$ cat config.mk
export PLATFORM = ihp-sg13g2
export DESIGN_NAME = seven_seg_scan_driver
export DESIGN_NICKNAME = d
export VERILOG_FILES = /design/src/rtl/seven_seg_pkg.sv /design/src/rtl/bcd_to_seg.sv /design/src/rtl/seven_seg_scan_driver.sv
export SDC_FILE = /design/constraint.sdc
export NUM_CORES = 1
export LEC_CHECK = 0
export BUFFER_PORTS_ARGS = -buffer_cell sg13g2_buf_2
export CAP_MARGIN = 20
export CORE_MARGIN = 17
export CORE_UTILIZATION = 35
export DETAILED_ROUTE_END_ITERATION = 10
export PLACE_DENSITY_LB_ADDON = 0.15
export SLEW_MARGIN = 25
export SYNTH_ARGS = -nofsm -noshare
export SYNTH_HDL_FRONTEND = slang
export SYNTH_SLANG_ARGS = --single-unit
$ cat constraint.sdc
create_clock -name clk_i -period 2.2 [get_ports clk_i]
set_input_delay 0.11 -clock clk_i [delete_from_list [all_inputs] [get_ports clk_i]]
set_output_delay 0.11 -clock clk_i [all_outputs]
set_load 0.01 [all_outputs]
$ cat src/rtl/seven_seg_pkg.sv
// Shared constants for the 7-segment scan driver: segment patterns ({g,f,e,d,c,b,a}),
// the scan-slot type and the slot index of each displayed digit.
package seven_seg_pkg;

  localparam logic [6:0] SEG_0     = 7'h3F;
  localparam logic [6:0] SEG_1     = 7'h06;
  localparam logic [6:0] SEG_2     = 7'h5B;
  localparam logic [6:0] SEG_3     = 7'h4F;
  localparam logic [6:0] SEG_4     = 7'h66;
  localparam logic [6:0] SEG_5     = 7'h6D;
  localparam logic [6:0] SEG_6     = 7'h7D;
  localparam logic [6:0] SEG_7     = 7'h07;
  localparam logic [6:0] SEG_8     = 7'h7F;
  localparam logic [6:0] SEG_9     = 7'h6F;
  localparam logic [6:0] SEG_DASH  = 7'h40;
  localparam logic [6:0] SEG_BLANK = 7'h00;

  typedef logic [1:0] slot_t;

  localparam slot_t DIG_HI_TENS = 2'd0;
  localparam slot_t DIG_HI_ONES = 2'd1;
  localparam slot_t DIG_LO_TENS = 2'd2;
  localparam slot_t DIG_LO_ONES = 2'd3;

  // Slot 0 drives the leftmost digit, which sits on enable bit 3.
  function automatic logic [3:0] slot_onehot(slot_t slot);
    return 4'b1000 >> slot;
  endfunction

endpackage

$ cat src/rtl/bcd_to_seg.sv
// Combinational BCD to 7-segment decoder; non-BCD codes show a dash.
module bcd_to_seg
  import seven_seg_pkg::*;
(
  input  logic [3:0] bcd_i,
  output logic [6:0] seg_o
);

  always_comb begin
    seg_o = SEG_DASH;
    case (bcd_i)
      4'd0:    seg_o = SEG_0;
      4'd1:    seg_o = SEG_1;
      4'd2:    seg_o = SEG_2;
      4'd3:    seg_o = SEG_3;
      4'd4:    seg_o = SEG_4;
      4'd5:    seg_o = SEG_5;
      4'd6:    seg_o = SEG_6;
      4'd7:    seg_o = SEG_7;
      4'd8:    seg_o = SEG_8;
      4'd9:    seg_o = SEG_9;
      default: seg_o = SEG_DASH;
    endcase
  end

endmodule

$ cat src/rtl/seven_seg_scan_driver.sv
// Four-digit multiplexed 7-segment driver with per-frame snapshot, dead time and blanking.
// Define SEVSEG_BRIGHTNESS_EN to add the brightness_i PWM dimming input.
module seven_seg_scan_driver
  import seven_seg_pkg::*;
#(
  parameter int unsigned SCAN_DIV     = 1000,
  parameter int unsigned BLANK_CYCLES = 4
) (
  input  logic       clk_i,
  input  logic       rst_i,
`ifdef SEVSEG_BRIGHTNESS_EN
  input  logic [2:0] brightness_i,
`endif
  input  logic [3:0] hi_tens_i,
  input  logic [3:0] hi_ones_i,
  input  logic [3:0] lo_tens_i,
  input  logic [3:0] lo_ones_i,
  input  logic       colon_i,
  input  logic       lzb_i,
  output logic [6:0] seg_o,
  output logic       dp_o,
  output logic [3:0] dig_en_o,
  output logic       frame_o
);

  localparam int unsigned CntW = (SCAN_DIV > 1) ? $clog2(SCAN_DIV) : 1;
  localparam logic [CntW-1:0] CntLast = CntW'(SCAN_DIV - 1);

  logic [CntW-1:0] cnt_q, cnt_d;
  slot_t           slot_q, slot_d;
  logic [3:0][3:0] snap_q, snap_d;
  logic            colon_q, colon_d;
  logic [6:0]      seg_d;
  logic            dp_d, frame_d;
  logic [3:0]      dig_en_d;

  logic       slot_end, frame_end, live, pwm_on, lz_blank, en;
  logic [6:0] dec_seg;

  assign slot_end  = (cnt_q == CntLast);
  assign frame_end = slot_end && (slot_q == DIG_LO_ONES);

  if (BLANK_CYCLES == 0) begin : g_no_dead
    assign live = 1'b1;
  end else begin : g_dead
    assign live = (cnt_q >= CntW'(BLANK_CYCLES));
  end

`ifdef SEVSEG_BRIGHTNESS_EN
  logic [2:0] pwm_cnt_q;

  always_ff @(posedge clk_i or posedge rst_i) begin
    if (rst_i) begin
      pwm_cnt_q <= '0;
    end else begin
      pwm_cnt_q <= pwm_cnt_q + 3'd1;
    end
  end

  assign pwm_on = (pwm_cnt_q <= brightness_i);
`else
  assign pwm_on = 1'b1;
`endif

  bcd_to_seg u_bcd_to_seg (
    .bcd_i (snap_q[slot_q]),
    .seg_o (dec_seg)
  );

  // lzb_i is deliberately live; only the digit value comes from the snapshot.
  assign lz_blank = (slot_q == DIG_HI_TENS) && lzb_i && (snap_q[DIG_HI_TENS] == 4'd0);
  assign en       = live && pwm_on && !lz_blank;

  always_comb begin
    cnt_d   = slot_end ? '0 : cnt_q + 1'b1;
    slot_d  = slot_end ? slot_q + 2'd1 : slot_q;
    snap_d  = snap_q;
    colon_d = colon_q;
    if (frame_end) begin
      snap_d[DIG_HI_TENS] = hi_tens_i;
      snap_d[DIG_HI_ONES] = hi_ones_i;
      snap_d[DIG_LO_TENS] = lo_tens_i;
      snap_d[DIG_LO_ONES] = lo_ones_i;
      colon_d             = colon_i;
    end

    dig_en_d = en ? slot_onehot(slot_q) : 4'b0000;
    seg_d    = en ? dec_seg : SEG_BLANK;
    dp_d     = en && (slot_q == DIG_HI_ONES) && colon_q;
    frame_d  = frame_end;
  end

  always_ff @(posedge clk_i or posedge rst_i) begin
    if (rst_i) begin
      cnt_q    <= '0;
      slot_q   <= DIG_HI_TENS;
      snap_q   <= '0;
      colon_q  <= 1'b0;
      seg_o    <= SEG_BLANK;
      dp_o     <= 1'b0;
      dig_en_o <= 4'b0000;
      frame_o  <= 1'b0;
    end else begin
      cnt_q    <= cnt_d;
      slot_q   <= slot_d;
      snap_q   <= snap_d;
      colon_q  <= colon_d;
      seg_o    <= seg_d;
      dp_o     <= dp_d;
      dig_en_o <= dig_en_d;
      frame_o  <= frame_d;
    end
  end

endmodule

== Word level (Yosys, flattened, before mapping) ==
Memory sizes are Yosys's and may differ from the RTL's.
Index checks and enable logic that the tools add are counted.

* Logic and storage cells: 34
* Output and inout bits: 13
* Latch bits: 0
* Bits in read-only memories: 112
* Input bits: 20
* Flip-flop bits (word level): 42
* Memory bits (writable): 0
* Memories: 1

* Reductions and logical operators: 9
* Order comparisons: 2
* Add/sub/neg operators: 2
* Multiply operators: 0
* Eq/ne operators: 3
* Div/mod/pow operators: 0
* Shift-type cells: 1
* Muxes and demuxes: 5
* Bitwise gates (word level): 0

{| class="wikitable"
|+ Memories
! memory !! words !! bits a word !! read ports !! clocked after memory_dff !! write ports !! RTL line !! text
|-
| (name not given) || 16 || 7 || 1 || 0 || 0 || bcd_to_seg.sv:11 || <nowiki>case (bcd_i)</nowiki>
|}

{| class="wikitable"
|+ Operators with widths
! operator !! number
|-
| $add 10x1->10 const B || 1
|-
| $eq 10x10->1 const B || 1
|-
| $ge 10x3->1 const B || 1
|-
| $mux 10 || 1
|-
| $bmux 4 s2 || 1
|-
| $mux 4 || 2
|-
| $mux 7 || 1
|-
| $logic_and 1x1->1 || 6
|-
| $logic_not 4->1 || 1
|-
| $shr 4x2->4 const A || 1
|-
| $lt 2x3->1 const B || 1
|-
| $add 2x1->2 const B || 1
|-
| $eq 2x1->1 const B || 1
|-
| $eq 2x2->1 const B || 1
|-
| $logic_not 2->1 || 1
|-
| $logic_not 1->1 || 1
|}

== Longest topological paths before layout ==
Gate-level depths: netlist of the first run.

* Word-level depth: 7
* Gate-level depth with buffers: 6
* Gate-level depth less buffers: 4

== Hierarchy ==
From an unflattened synthesis of the first run, not the netlist that was laid out.

* Cell total of the unflattened synthesis: 155
* Area, all modules: 3467.3 um^2

{| class="wikitable"
|+ Modules (own cells, without submodules)
! module !! cells an instance !! sequential area each (um^2) !! times used !! area an instance (um^2)
|-
| seven_seg_scan_driver || 133 || 2057.5 || 1 || 3204.2
|-
| bcd_to_seg || 22 || 0.0 || 1 || 263.1
|}

== Worst setup path after synthesis of the first run ==
Ideal clock, no wire load.

* Kind: reg-to-reg
* From: register cnt_q[0]
* To: register snap_q[3] (netlist name)
* Library setup time: 0.122 ns
* Path slack: 0.914 ns
* Buffers on the path: 2
* Period minus slack after synthesis: 1.286 ns
* Arrival time: 1.165 ns
* Data required time: 2.078 ns
* Cell stages (with the launch flop): 7
* Cell sequence: dfrbpq_1 -> nand3_1 -> nor4_2 -> and3_1 -> buf_8 -> buf_16 -> mux2_1

* Longest elaborated chain between the ends: 2

{| class="wikitable"
|+ RTL lines
! item !! RTL line !! text
|-
| start, declared || seven_seg_scan_driver.sv:29 || <nowiki>logic [CntW-1:0] cnt_q, cnt_d;</nowiki>
|-
| start signal, assigned || seven_seg_scan_driver.sv:104 || <nowiki>cnt_q <= cnt_d;</nowiki>
|-
| $eq 10x10->1 || seven_seg_scan_driver.sv:40 || <nowiki>assign slot_end = (cnt_q == CntLast);</nowiki>
|-
| $logic_and 1x1->1 || seven_seg_scan_driver.sv:41 || <nowiki>assign frame_end = slot_end && (slot_q == DIG_LO_ONES);</nowiki>
|-
| net frame_d || seven_seg_scan_driver.sv:34 || <nowiki>logic dp_d, frame_d;</nowiki>
|-
| end signal, assigned || seven_seg_scan_driver.sv:106 || <nowiki>snap_q <= snap_d;</nowiki>
|-
| end, declared || seven_seg_scan_driver.sv:31 || <nowiki>logic [3:0][3:0] snap_q, snap_d;</nowiki>
|}

The timed path passes the listed nets, and every way through them passes these cells.
A chain may end at the register's enable or synchronous reset.

== Worst setup path after layout of the first run ==
* From: register cnt_q[6]
* To: register snap_q[9] (netlist name)

* Longest elaborated chain between the ends: 2

{| class="wikitable"
|+ RTL lines
! item !! RTL line
|-
| $eq 10x10->1 || seven_seg_scan_driver.sv:40
|-
| $logic_and 1x1->1 || seven_seg_scan_driver.sv:41
|}

No other way between the ends.

==> results of run 1 <==
final timing paths:
path	to	slack, ns	depth (start not counted)
setup / recovery	snap_q[9]	0.85	5
hold / removal	snap_q[13]	0.07	2
setup reg to reg	snap_q[9]	0.85	5
hold reg to reg	dp_o	0.29	1
max in group asynchronous	seg_o[4]	1.52	4
min in group asynchronous	frame_o	0.22	2
placed cells by master, fill, tap and decap left out, drive strengths merged:
cell type / instances
nand4: 2
or3: 2
and2: 2
nor2: 7
nor4: 3
and4: 1
or2: 3
and3: 1
nand2: 7
xnor2: 4
inv: 15
or4: 1
a221oi: 2
a22oi: 1
mux4: 4
o21ai: 3
a21oi: 5
a21o: 2
nand3: 6
dfrbpq: 42
nand2b: 1
nor3: 6
mux2: 17
xor2: 7
buf: 53
per-stage QoR:
stage	instances	area, um^2	setup WS [ns]	total power [uW]	hold WS, ns
2_1_floorplan	144	3380	0.914	1050	0.239
3_5_place_dp	182	3660	0.835	1070	0.273
3_3_place_gp	182	3660	0.873	1070	0.280
6_report	197	3820	0.846	1380	0.0738
5_1_grt	197	3820	0.740	1430	0.0504
4_1_cts	197	3820	0.823	1400	0.0594
cell usage after synthesis (2+ instances only):
cell / count
nor4_1: 2
a21o_1: 2
and2_1: 2
inv_1: 9
buf_1: 3
nor3_1: 6
nor2_1: 7
xnor2_1: 4
a221oi_1: 2
nand2_1: 7
mux2_2: 8
nand4_1: 2
dfrbpq_1: 42
a21oi_1: 5
o21ai_1: 3
nand3_1: 6
mux4_1: 4
mux2_1: 9
or2_1: 3
xor2_1: 7
metal layers:
layer | track usage [%] | vias to the layer above | share of wire, %
Metal1 | - | 648 | -
Metal2 | 10.8 | 546 | 51
Metal3 | 7.60 | 14 | 48
Metal4 | 0.0268 | 0 | 0.90
Metal5 | 0 | - | 0
power breakdown:
group | total (uW) | switching, uW | internal, uW
clock | 326 | 167 | 158
combinational | 32.3 | 17.5 | 14.7
sequential | 1030 | 0.920 | 1020
worst register-to-register path, delay by kind of cell, from the launching register on:
family | cells | stage delay (ns)
and+or+nand+nor | 3 | 0.54
buffers and inverters | 1 | 0.24
DFF | 1 | 0.23
muxes | 1 | 0.23
logic make-up (layout without fill, tap and decap cells):
kind of cell,count (synthesis),count (layout),synth area share (%)
XOR/XNOR,11,11,4.72
AND/OR/NAND/NOR,42,42,11.9
flip-flops,42,42,60.9
multiplexers,21,21,14.1
AO/OA/AOI/OAI,13,13,4.08
buffers and inverters,15,68,4.40
cell type report:
type	instances	area (um^2)	area share, %
Sequential cell	42	2060	53.8
Clock buffer	9	131	3.42
Timing Repair Buffer	44	377	9.88
Inverter	9	49.0	1.28
Multi-Input combinational cell	87	1170	30.7
Clock inverter	6	32.7	0.855
flip-flops by register name, summed over array words and instances (netlist names):
signal / flops
cnt_q: 10
colon_q: 1
dig_en_o: 4
dp_o: 1
frame_o: 1
seg_o: 7
slot_q: 2
snap_q: 16
==> key figures, run 1 <==
Status
  • Status: finished, final reports clean

Yosys
  • Top FF cell, synth: dfrbpq_1
  • Syn. warnings: 1
  • Post-synth net total: 164
  • Synth top area share: 60.9%
  • Synth top area cells: dfrbpq_1 61%, mux2_1 4.8%, mux2_2 4.7%
  • Avg Inst Size Synth: 23.5 um^2
  • Synth cell types: 31
  • Post-Syn Area: 3380 um^2
  • Synth Instances: 144
  • Sequential fraction of the synthesis area: 60.9%
  • Seq cells post-synth: 42
  • Yosys top cell by area: dfrbpq_1

Detailed routing
  • Routed wl Metal4: about 47 um
  • Via count: 1208
  • Metal3 WL: approximately 2500 um
  • First-iteration detailed-routing DRC count: 66
  • Via/cell ratio: 6.13
  • Routed wire length: 5240 um
  • Final ANT Viol Nets: 0
  • Per-cell routed wire length: 26.6 um
  • DR pass1 iterations: 4
  • DRC errors left: 0
  • Metal2 wire length: 2680 um

Final layout
  • Fill count: between 500 and 600
  • Post-layout net count: 213
  • Post-Route Utilization: 41.3%
  • Layout cell share with drive strength beyond 1: 26.4%
  • P&R area growth vs syn: 13.0%
  • # diodes: 0

Placed design
  • Port bufs: 32
  • DP HPWL: 4050 um
  • Final estimated routing congestion in global placement: 0.510

Run
  • Max cap viols: 0

Timing
  • Number of max-slew violations in the final report: 0
  • Hold Violations, Final: 0
  • Final min period: 1.35 ns
  • Sum Neg Setup Slack: 0 ns
  • Final Cycle Share: 61.6%
  • RSZ-0062 raised after global routing: no
  • Fin Clk Skew: approximately 0.0047 ns
  • Max-fanout violation count: 0
  • Final setup vio count: 0
  • Max_slew headroom: 84.3%
  • Slew @ Worst Pin: 0.392 ns
  • Fmax: about 0.74 GHz

Critical path
  • WP data arrival: 1.46 ns
  • Slowest stage delay, CP: between 0.2 and 0.25 ns
  • WP buf/inv: 1
  • Worst setup startpoint: cnt_q[6]
  • Worst setup path category: flip-flop to flip-flop
  • CP max FO: 8
  • Critical Path RT: 2.31 ns
  • Critical Path End Type: flip-flop
  • Critical R2R Launch: cnt_q[6]
  • Slowest CP cell: buf_1
  • CP cell instances: nand3_1, nor4_2, and3_1, buf_1, mux2_2
  • Worst path top cell family by delay: simple AND/OR/NAND/NOR gates
  • Startpoint Class: flip-flop

Global routing
  • GRT Residual Overflow: 0
  • First-pass GRT wire length: 8650 um
  • Number of global-route vias before repair: 1375
  • Initial antenna violation count: 0
  • GRT Util Overall: 4.52%
  • Largest net degree at the start of global routing: 9

Power and ir drop
  • Max IR drop VDD: 2.69 mV
  • Power Density: 362 nW/um^2
  • Pleak: 0.355 uW

Clocking
  • CTS Buf Count: 9
  • Root Buffer: buf_4
  • # resized after CTS: 0
  • Clk slew on worst S/H paths: 0.04 ns
  • Clock sink total: 42
  • Setup bufs post-CTS: 0
  • Clock Latency Late Sink: 0.23 ns
  • CTS tree: done
  • Post-CTS Hold Fix Bufs: 0
  • CTS Buffer Depth: 2
  • H-tree depth: 3

Die
  • Ports: 33
  • Die Wd: about 130 um
  • Die H: roughly 130 um
  • Starting density of the core: 36.5%
  • Std cell rows: 25
  • Die ar.: about 17000 um^2
  • Core ar.: a little over 9000 um^2
  • Tapcell Cnt: 0

Worst hold path
  • HP Class: primary input to flip-flop
  • Hold path start: lo_ones_i[1]
(Power assumes the default switching activity.)
==> inputs of run 2 (changes only) <==
==> constraint.sdc (replaced) <==
create_clock -name clk_i -period 1.4 [get_ports clk_i]
set_input_delay 0.07 -clock clk_i [delete_from_list [all_inputs] [get_ports clk_i]]
set_output_delay 0.07 -clock clk_i [all_outputs]
set_load 0.01 [all_outputs]
==> key figures, run 2 (same netlist as run 1, synthesis figures left out) <==
Timing
  • Final hold slack: ~0.028 ns
  • Max_slew headroom: 90.2%
  • Final setup vio count: 0
  • RSZ-0062 raised after global routing: no
  • Final Cycle Share: 93.2%
  • Number of max-slew violations in the final report: 0
  • Fmax: ~0.77 GHz
  • Hold Violations, Final: 0
  • Slew @ Worst Pin: 0.245 ns
  • Max-fanout violation count: 0
  • PnR worst setup slack: ~0.095 ns
  • Fin Clk Skew: 0.00416 ns
  • Final min period: 1.31 ns
  • Sum Neg Setup Slack: 0 ns

Critical path
  • Worst setup path category: flip-flop to flip-flop
  • R2R Path End: snap_q[10]
  • Critical Path RT: 1.52 ns
  • Critical R2R Launch: cnt_q[6]
  • R2r worst-path depth: 5
  • WP data arrival: 1.42 ns
  • CP max FO: 8
  • R2r setup slk: 0.09 ns
  • Worst setup startpoint: cnt_q[6]
  • Critical Path End Type: flip-flop
  • Worst Setup EP: snap_q[10]
  • Startpoint Class: flip-flop

Global routing
  • GRT Util Overall: 4.33%
  • Number of global-route vias before repair: 1295
  • Largest net degree at the start of global routing: 9
  • GRT Residual Overflow: 0
  • First-pass GRT wire length: around 8000 um
  • Initial antenna violation count: 0

Power and ir drop
  • Total Power: 2180 uW
  • Max IR drop VDD: 4.67 mV
  • Pleak: 0.358 uW
  • Power Density: 568 nW/um^2

Clocking
  • Post-CTS Hold Fix Bufs: 0
  • # resized after CTS: 0
  • Clock Latency Late Sink: between 0.2 and 0.25 ns
  • CTS Buffer Depth: 2
  • Clk slew on worst S/H paths: 0.04 ns
  • H-tree depth: 3
  • Root Buffer: buf_4
  • CTS Buf Count: 9
  • Setup bufs post-CTS: 0
  • Clock sink total: 42
  • CTS tree: done

Detailed routing
  • Per-cell routed wire length: about 26 um
  • DRC errors left: 0
  • Final ANT Viol Nets: 0
  • Via count: 1214
  • Via/cell ratio: 6.13
  • First-iteration detailed-routing DRC count: 116
  • Routed wire length: 5200 um
  • DR pass1 iterations: 4

Final layout
  • Post-layout net count: roughly 210
  • Largest Register: snap_q
  • Max reg flops: 16
  • Leading cell type in the layout, fill and taps excluded: dfrbpq_1
  • Post-Layout Cell Count: 198
  • Layout cell share with drive strength beyond 1: 28.3%
  • P&R area growth vs syn: 13.5%
  • # diodes: 0
  • Largest registers: snap_q (16), cnt_q (10), seg_o (7)
  • Commonest non-fill, non-tap cells in the layout: 42 x dfrbpq_1, 36 x buf_2, 15 x inv_1

Die
  • Die ar.: about 17000 um^2
  • Starting density of the core: 36.5%
  • Die H: 132 um
  • Core ar.: 9250 um^2
  • Ports: 33
  • Std cell rows: 25
  • Die Wd: ~130 um
  • Tapcell Cnt: 0

Worst hold path
  • Cells on Worst Hold Path: 2
  • HP Class: primary input to flip-flop

Placed design
  • DP Cell Count: 183
  • DP HPWL: 3930 um
  • Final estimated routing congestion in global placement: 0.507
  • Port bufs: 32
  • Dpl ws: 0.0917 ns

Run
  • Max cap viols: 0

Status
  • Status: finished, final reports clean
## run 2: area by class of cell
class / instances / area (um^2)
Inverter: 9 / 49.0
Timing Repair Buffer: 45 / 392
Sequential cell: 42 / 2060
Clock buffer: 9 / 131
Multi-Input combinational cell: 87 / 1170
Fill cell: 557 / 5420
Clock inverter: 6 / 32.7
## run 2: through the flow
step / area [um^2] / utilization, %
detailed placement: 3670 / 39.7
global route: 3840 / 41.5
finish: 3840 / 41.5
floorplan: 3380 / -
global placement: 3670 / 39.7
CTS: 3840 / 41.5
## run 2: worst min-delay path by stage
stage / startpoint / slack (ns) / end
after global routing: lo_ones_i[1] / 0.003 / snap_q[13]
after CTS: lo_ones_i[3] / 0.02 / snap_q[15]
after floorplan: colon_i / 0.20 / colon_q
after detailed placement: lo_ones_i[0] / 0.26 / snap_q[12]
after global placement: lo_tens_i[0] / 0.26 / snap_q[8]
final: lo_ones_i[0] / 0.03 / snap_q[12]
## run 2: critical path, cell delays in order (launching register included)
cell      delay [ns]
dfrbpq_1        0.23
nand3_1         0.17
nor4_2          0.19
and3_1          0.22
buf_2           0.18
mux2_2          0.20
## run 2: where the power goes
| part | switching [uW] | internal, uW |
|---|---|---|
| sequential | 1.33 | 1610 |
| combinational | 27.8 | 23.7 |
| clock | 266 | 249 |
| total | 296 | 1880 |
## run 2: routing by layer
metal | global-route usage, % | up-vias | wire length [um]
Metal1 | - | 653 | -
Metal2 | 10.5 | 548 | 2610
Metal3 | 7.11 | 13 | 2540
Metal4 | 0.134 | 0 | 57
Metal5 | 0 | - | 0
==> inputs of run 3 (changes only) <==
--- a/config.mk
+++ b/config.mk
@@ -9,6 +9,7 @@
 export CAP_MARGIN = 20
 export CORE_MARGIN = 17
 export CORE_UTILIZATION = 35
+export CTS_BUF_LIST = sg13g2_buf_2
 export DETAILED_ROUTE_END_ITERATION = 10
 export PLACE_DENSITY_LB_ADDON = 0.15
 export SLEW_MARGIN = 25
==> key figures, run 3 (same netlist as run 1, synthesis figures left out) <==
Timing
  • Hold Violations, Final: 0
  • Final setup vio count: 0
  • Fin Clk Skew: 0.00774 ns
  • Sum Neg Setup Slack: 0 ns
  • Max_slew headroom: 89.5%
  • RSZ-0062 raised after global routing: no
  • Final Cycle Share: between 90% and 100%
  • Max-fanout violation count: 0
  • Number of max-slew violations in the final report: 0
  • Fmax: 0.759 GHz
  • Slew @ Worst Pin: between 0.2 and 0.3 ns
  • Final min period: 1.32 ns

Clocking
  • Clk slew on worst S/H paths: 0.06 ns
  • CTS tree: done
  • Root Buffer: buf_2
  • CTS Buffer Depth: 2
  • Setup bufs post-CTS: 0
  • Clock sink total: 42
  • CTS Buf Count: 9
  • # resized after CTS: 0
  • Clock Latency Late Sink: roughly 0.25 ns
  • H-tree depth: 3
  • Post-CTS Hold Fix Bufs: 16

Die
  • Ports: 33
  • Die Wd: 132 um
  • Core ar.: 9250 um^2
  • Tapcell Cnt: 0
  • Die ar.: 17500 um^2
  • Starting density of the core: 36.5%
  • Die H: ~130 um
  • Std cell rows: 25

Power and ir drop
  • Total Power: ~2100 uW
  • Pleak: 0.349 uW
  • Max IR drop VDD: ~3.7 mV
  • Power Density: ~500 nW/um^2

Placed design
  • Final estimated routing congestion in global placement: 0.507
  • Port bufs: 32
  • DP HPWL: 3930 um

Final layout
  • Leading cell type in the layout, fill and taps excluded: buf_2
  • Post-layout net count: 231
  • P&R area growth vs syn: 20.2%
  • # diodes: 0
  • Commonest non-fill, non-tap cells in the layout: 45 x buf_2, 42 x dfrbpq_1, 17 x dlygate4sd3_1, 15 x inv_1
  • Largest registers: snap_q (16), cnt_q (10), seg_o (7)
  • Fill count: 542
  • Largest Register: snap_q
  • Layout cell share with drive strength beyond 1: a little over a quarter
  • Max reg flops: 16

Detailed routing
  • Routed wl Metal4: between 10 and 15 um
  • Via/cell ratio: 5.86
  • Metal2 wire length: about 2900 um
  • DR pass1 iterations: 4
  • Per-cell routed wire length: 25.0 um
  • DRC errors left: 0
  • Metal3 WL: 2500 um
  • Final ANT Viol Nets: 0
  • Routed wire length: approximately 5400 um
  • Via count: 1260
  • First-iteration detailed-routing DRC count: 110

Critical path
  • Critical Path End Type: flip-flop
  • R2r worst-path depth: 5
  • R2r setup slk: roughly 0.08 ns
  • WP data arrival: about 1.5 ns
  • Startpoint Class: flip-flop
  • Critical Path RT: 1.54 ns
  • Critical R2R Launch: cnt_q[6]
  • Worst setup path category: flip-flop to flip-flop
  • CP max FO: 8
  • Worst setup startpoint: cnt_q[6]

Global routing
  • GRT Util Overall: under 10%
  • Initial antenna violation count: 0
  • GRT Residual Overflow: 0
  • Largest net degree at the start of global routing: 9
  • First-pass GRT wire length: 8450 um
  • Number of global-route vias before repair: 1354

Worst hold path
  • HP Class: primary input to async pin

Status
  • Status: finished, final reports clean

Run
  • Max cap viols: 0
==> run 3: per-layer routing <==
metal	global-route usage [%]	share of wire, %	vias up
Metal5	0	0	-
Metal2	11.0	53	568
Metal3	7.23	46	9
Metal1	-	-	683
Metal4	0	0.26	0
==> run 3: report_power, final <==
group          switching, uW  internal [uW]  total [uW]
clock network            254            140         394
logic                   31.6           49.1        80.7
registers               1.33           1600        1600
total                    287           1790        2080
==> run 3: path summary, 6_finish.rpt <==
check,to
setup / recovery,snap_q[10]
hold / removal,snap_q[7]
setup reg to reg,snap_q[10]
hold reg to reg,dp_o
max in group asynchronous,seg_o[3]
min in group clk_i,seg_o[0]
==> run 3: stage by stage <==
step                      hold slack, ns  std cells  area [um^2]  utilization (%)  worst slack (ns)
after floorplan                    0.199        144         3380                -             0.114
after global placement             0.259        183         3670             39.7             0.150
after detailed placement           0.261        183         3670             39.7            0.0917
after CTS                        0.00296        214         4050             43.7            0.0795
after global routing               0.141        215         4060             43.9           0.00732
final                              0.149        215         4060             43.9            0.0821
==> run 3: critical path, stage by stage (launching register included) <==
cell	delay (ns)
dfrbpq_1	0.24
nand3_1	0.17
nor4_2	0.18
and3_1	0.23
buf_2	0.18
mux2_2	0.20
==> run 3: cell type report <==
type                       count  area, um^2  share of cell area (%)
sequential                    42        2060                    50.6
multi-input combinational     87        1170                    28.9
timing repair buffer          62         670                    16.5
clock buffer                   9        81.6                    2.01
inverter                       9        49.0                    1.21
clock inverter                 6        32.7                   0.804
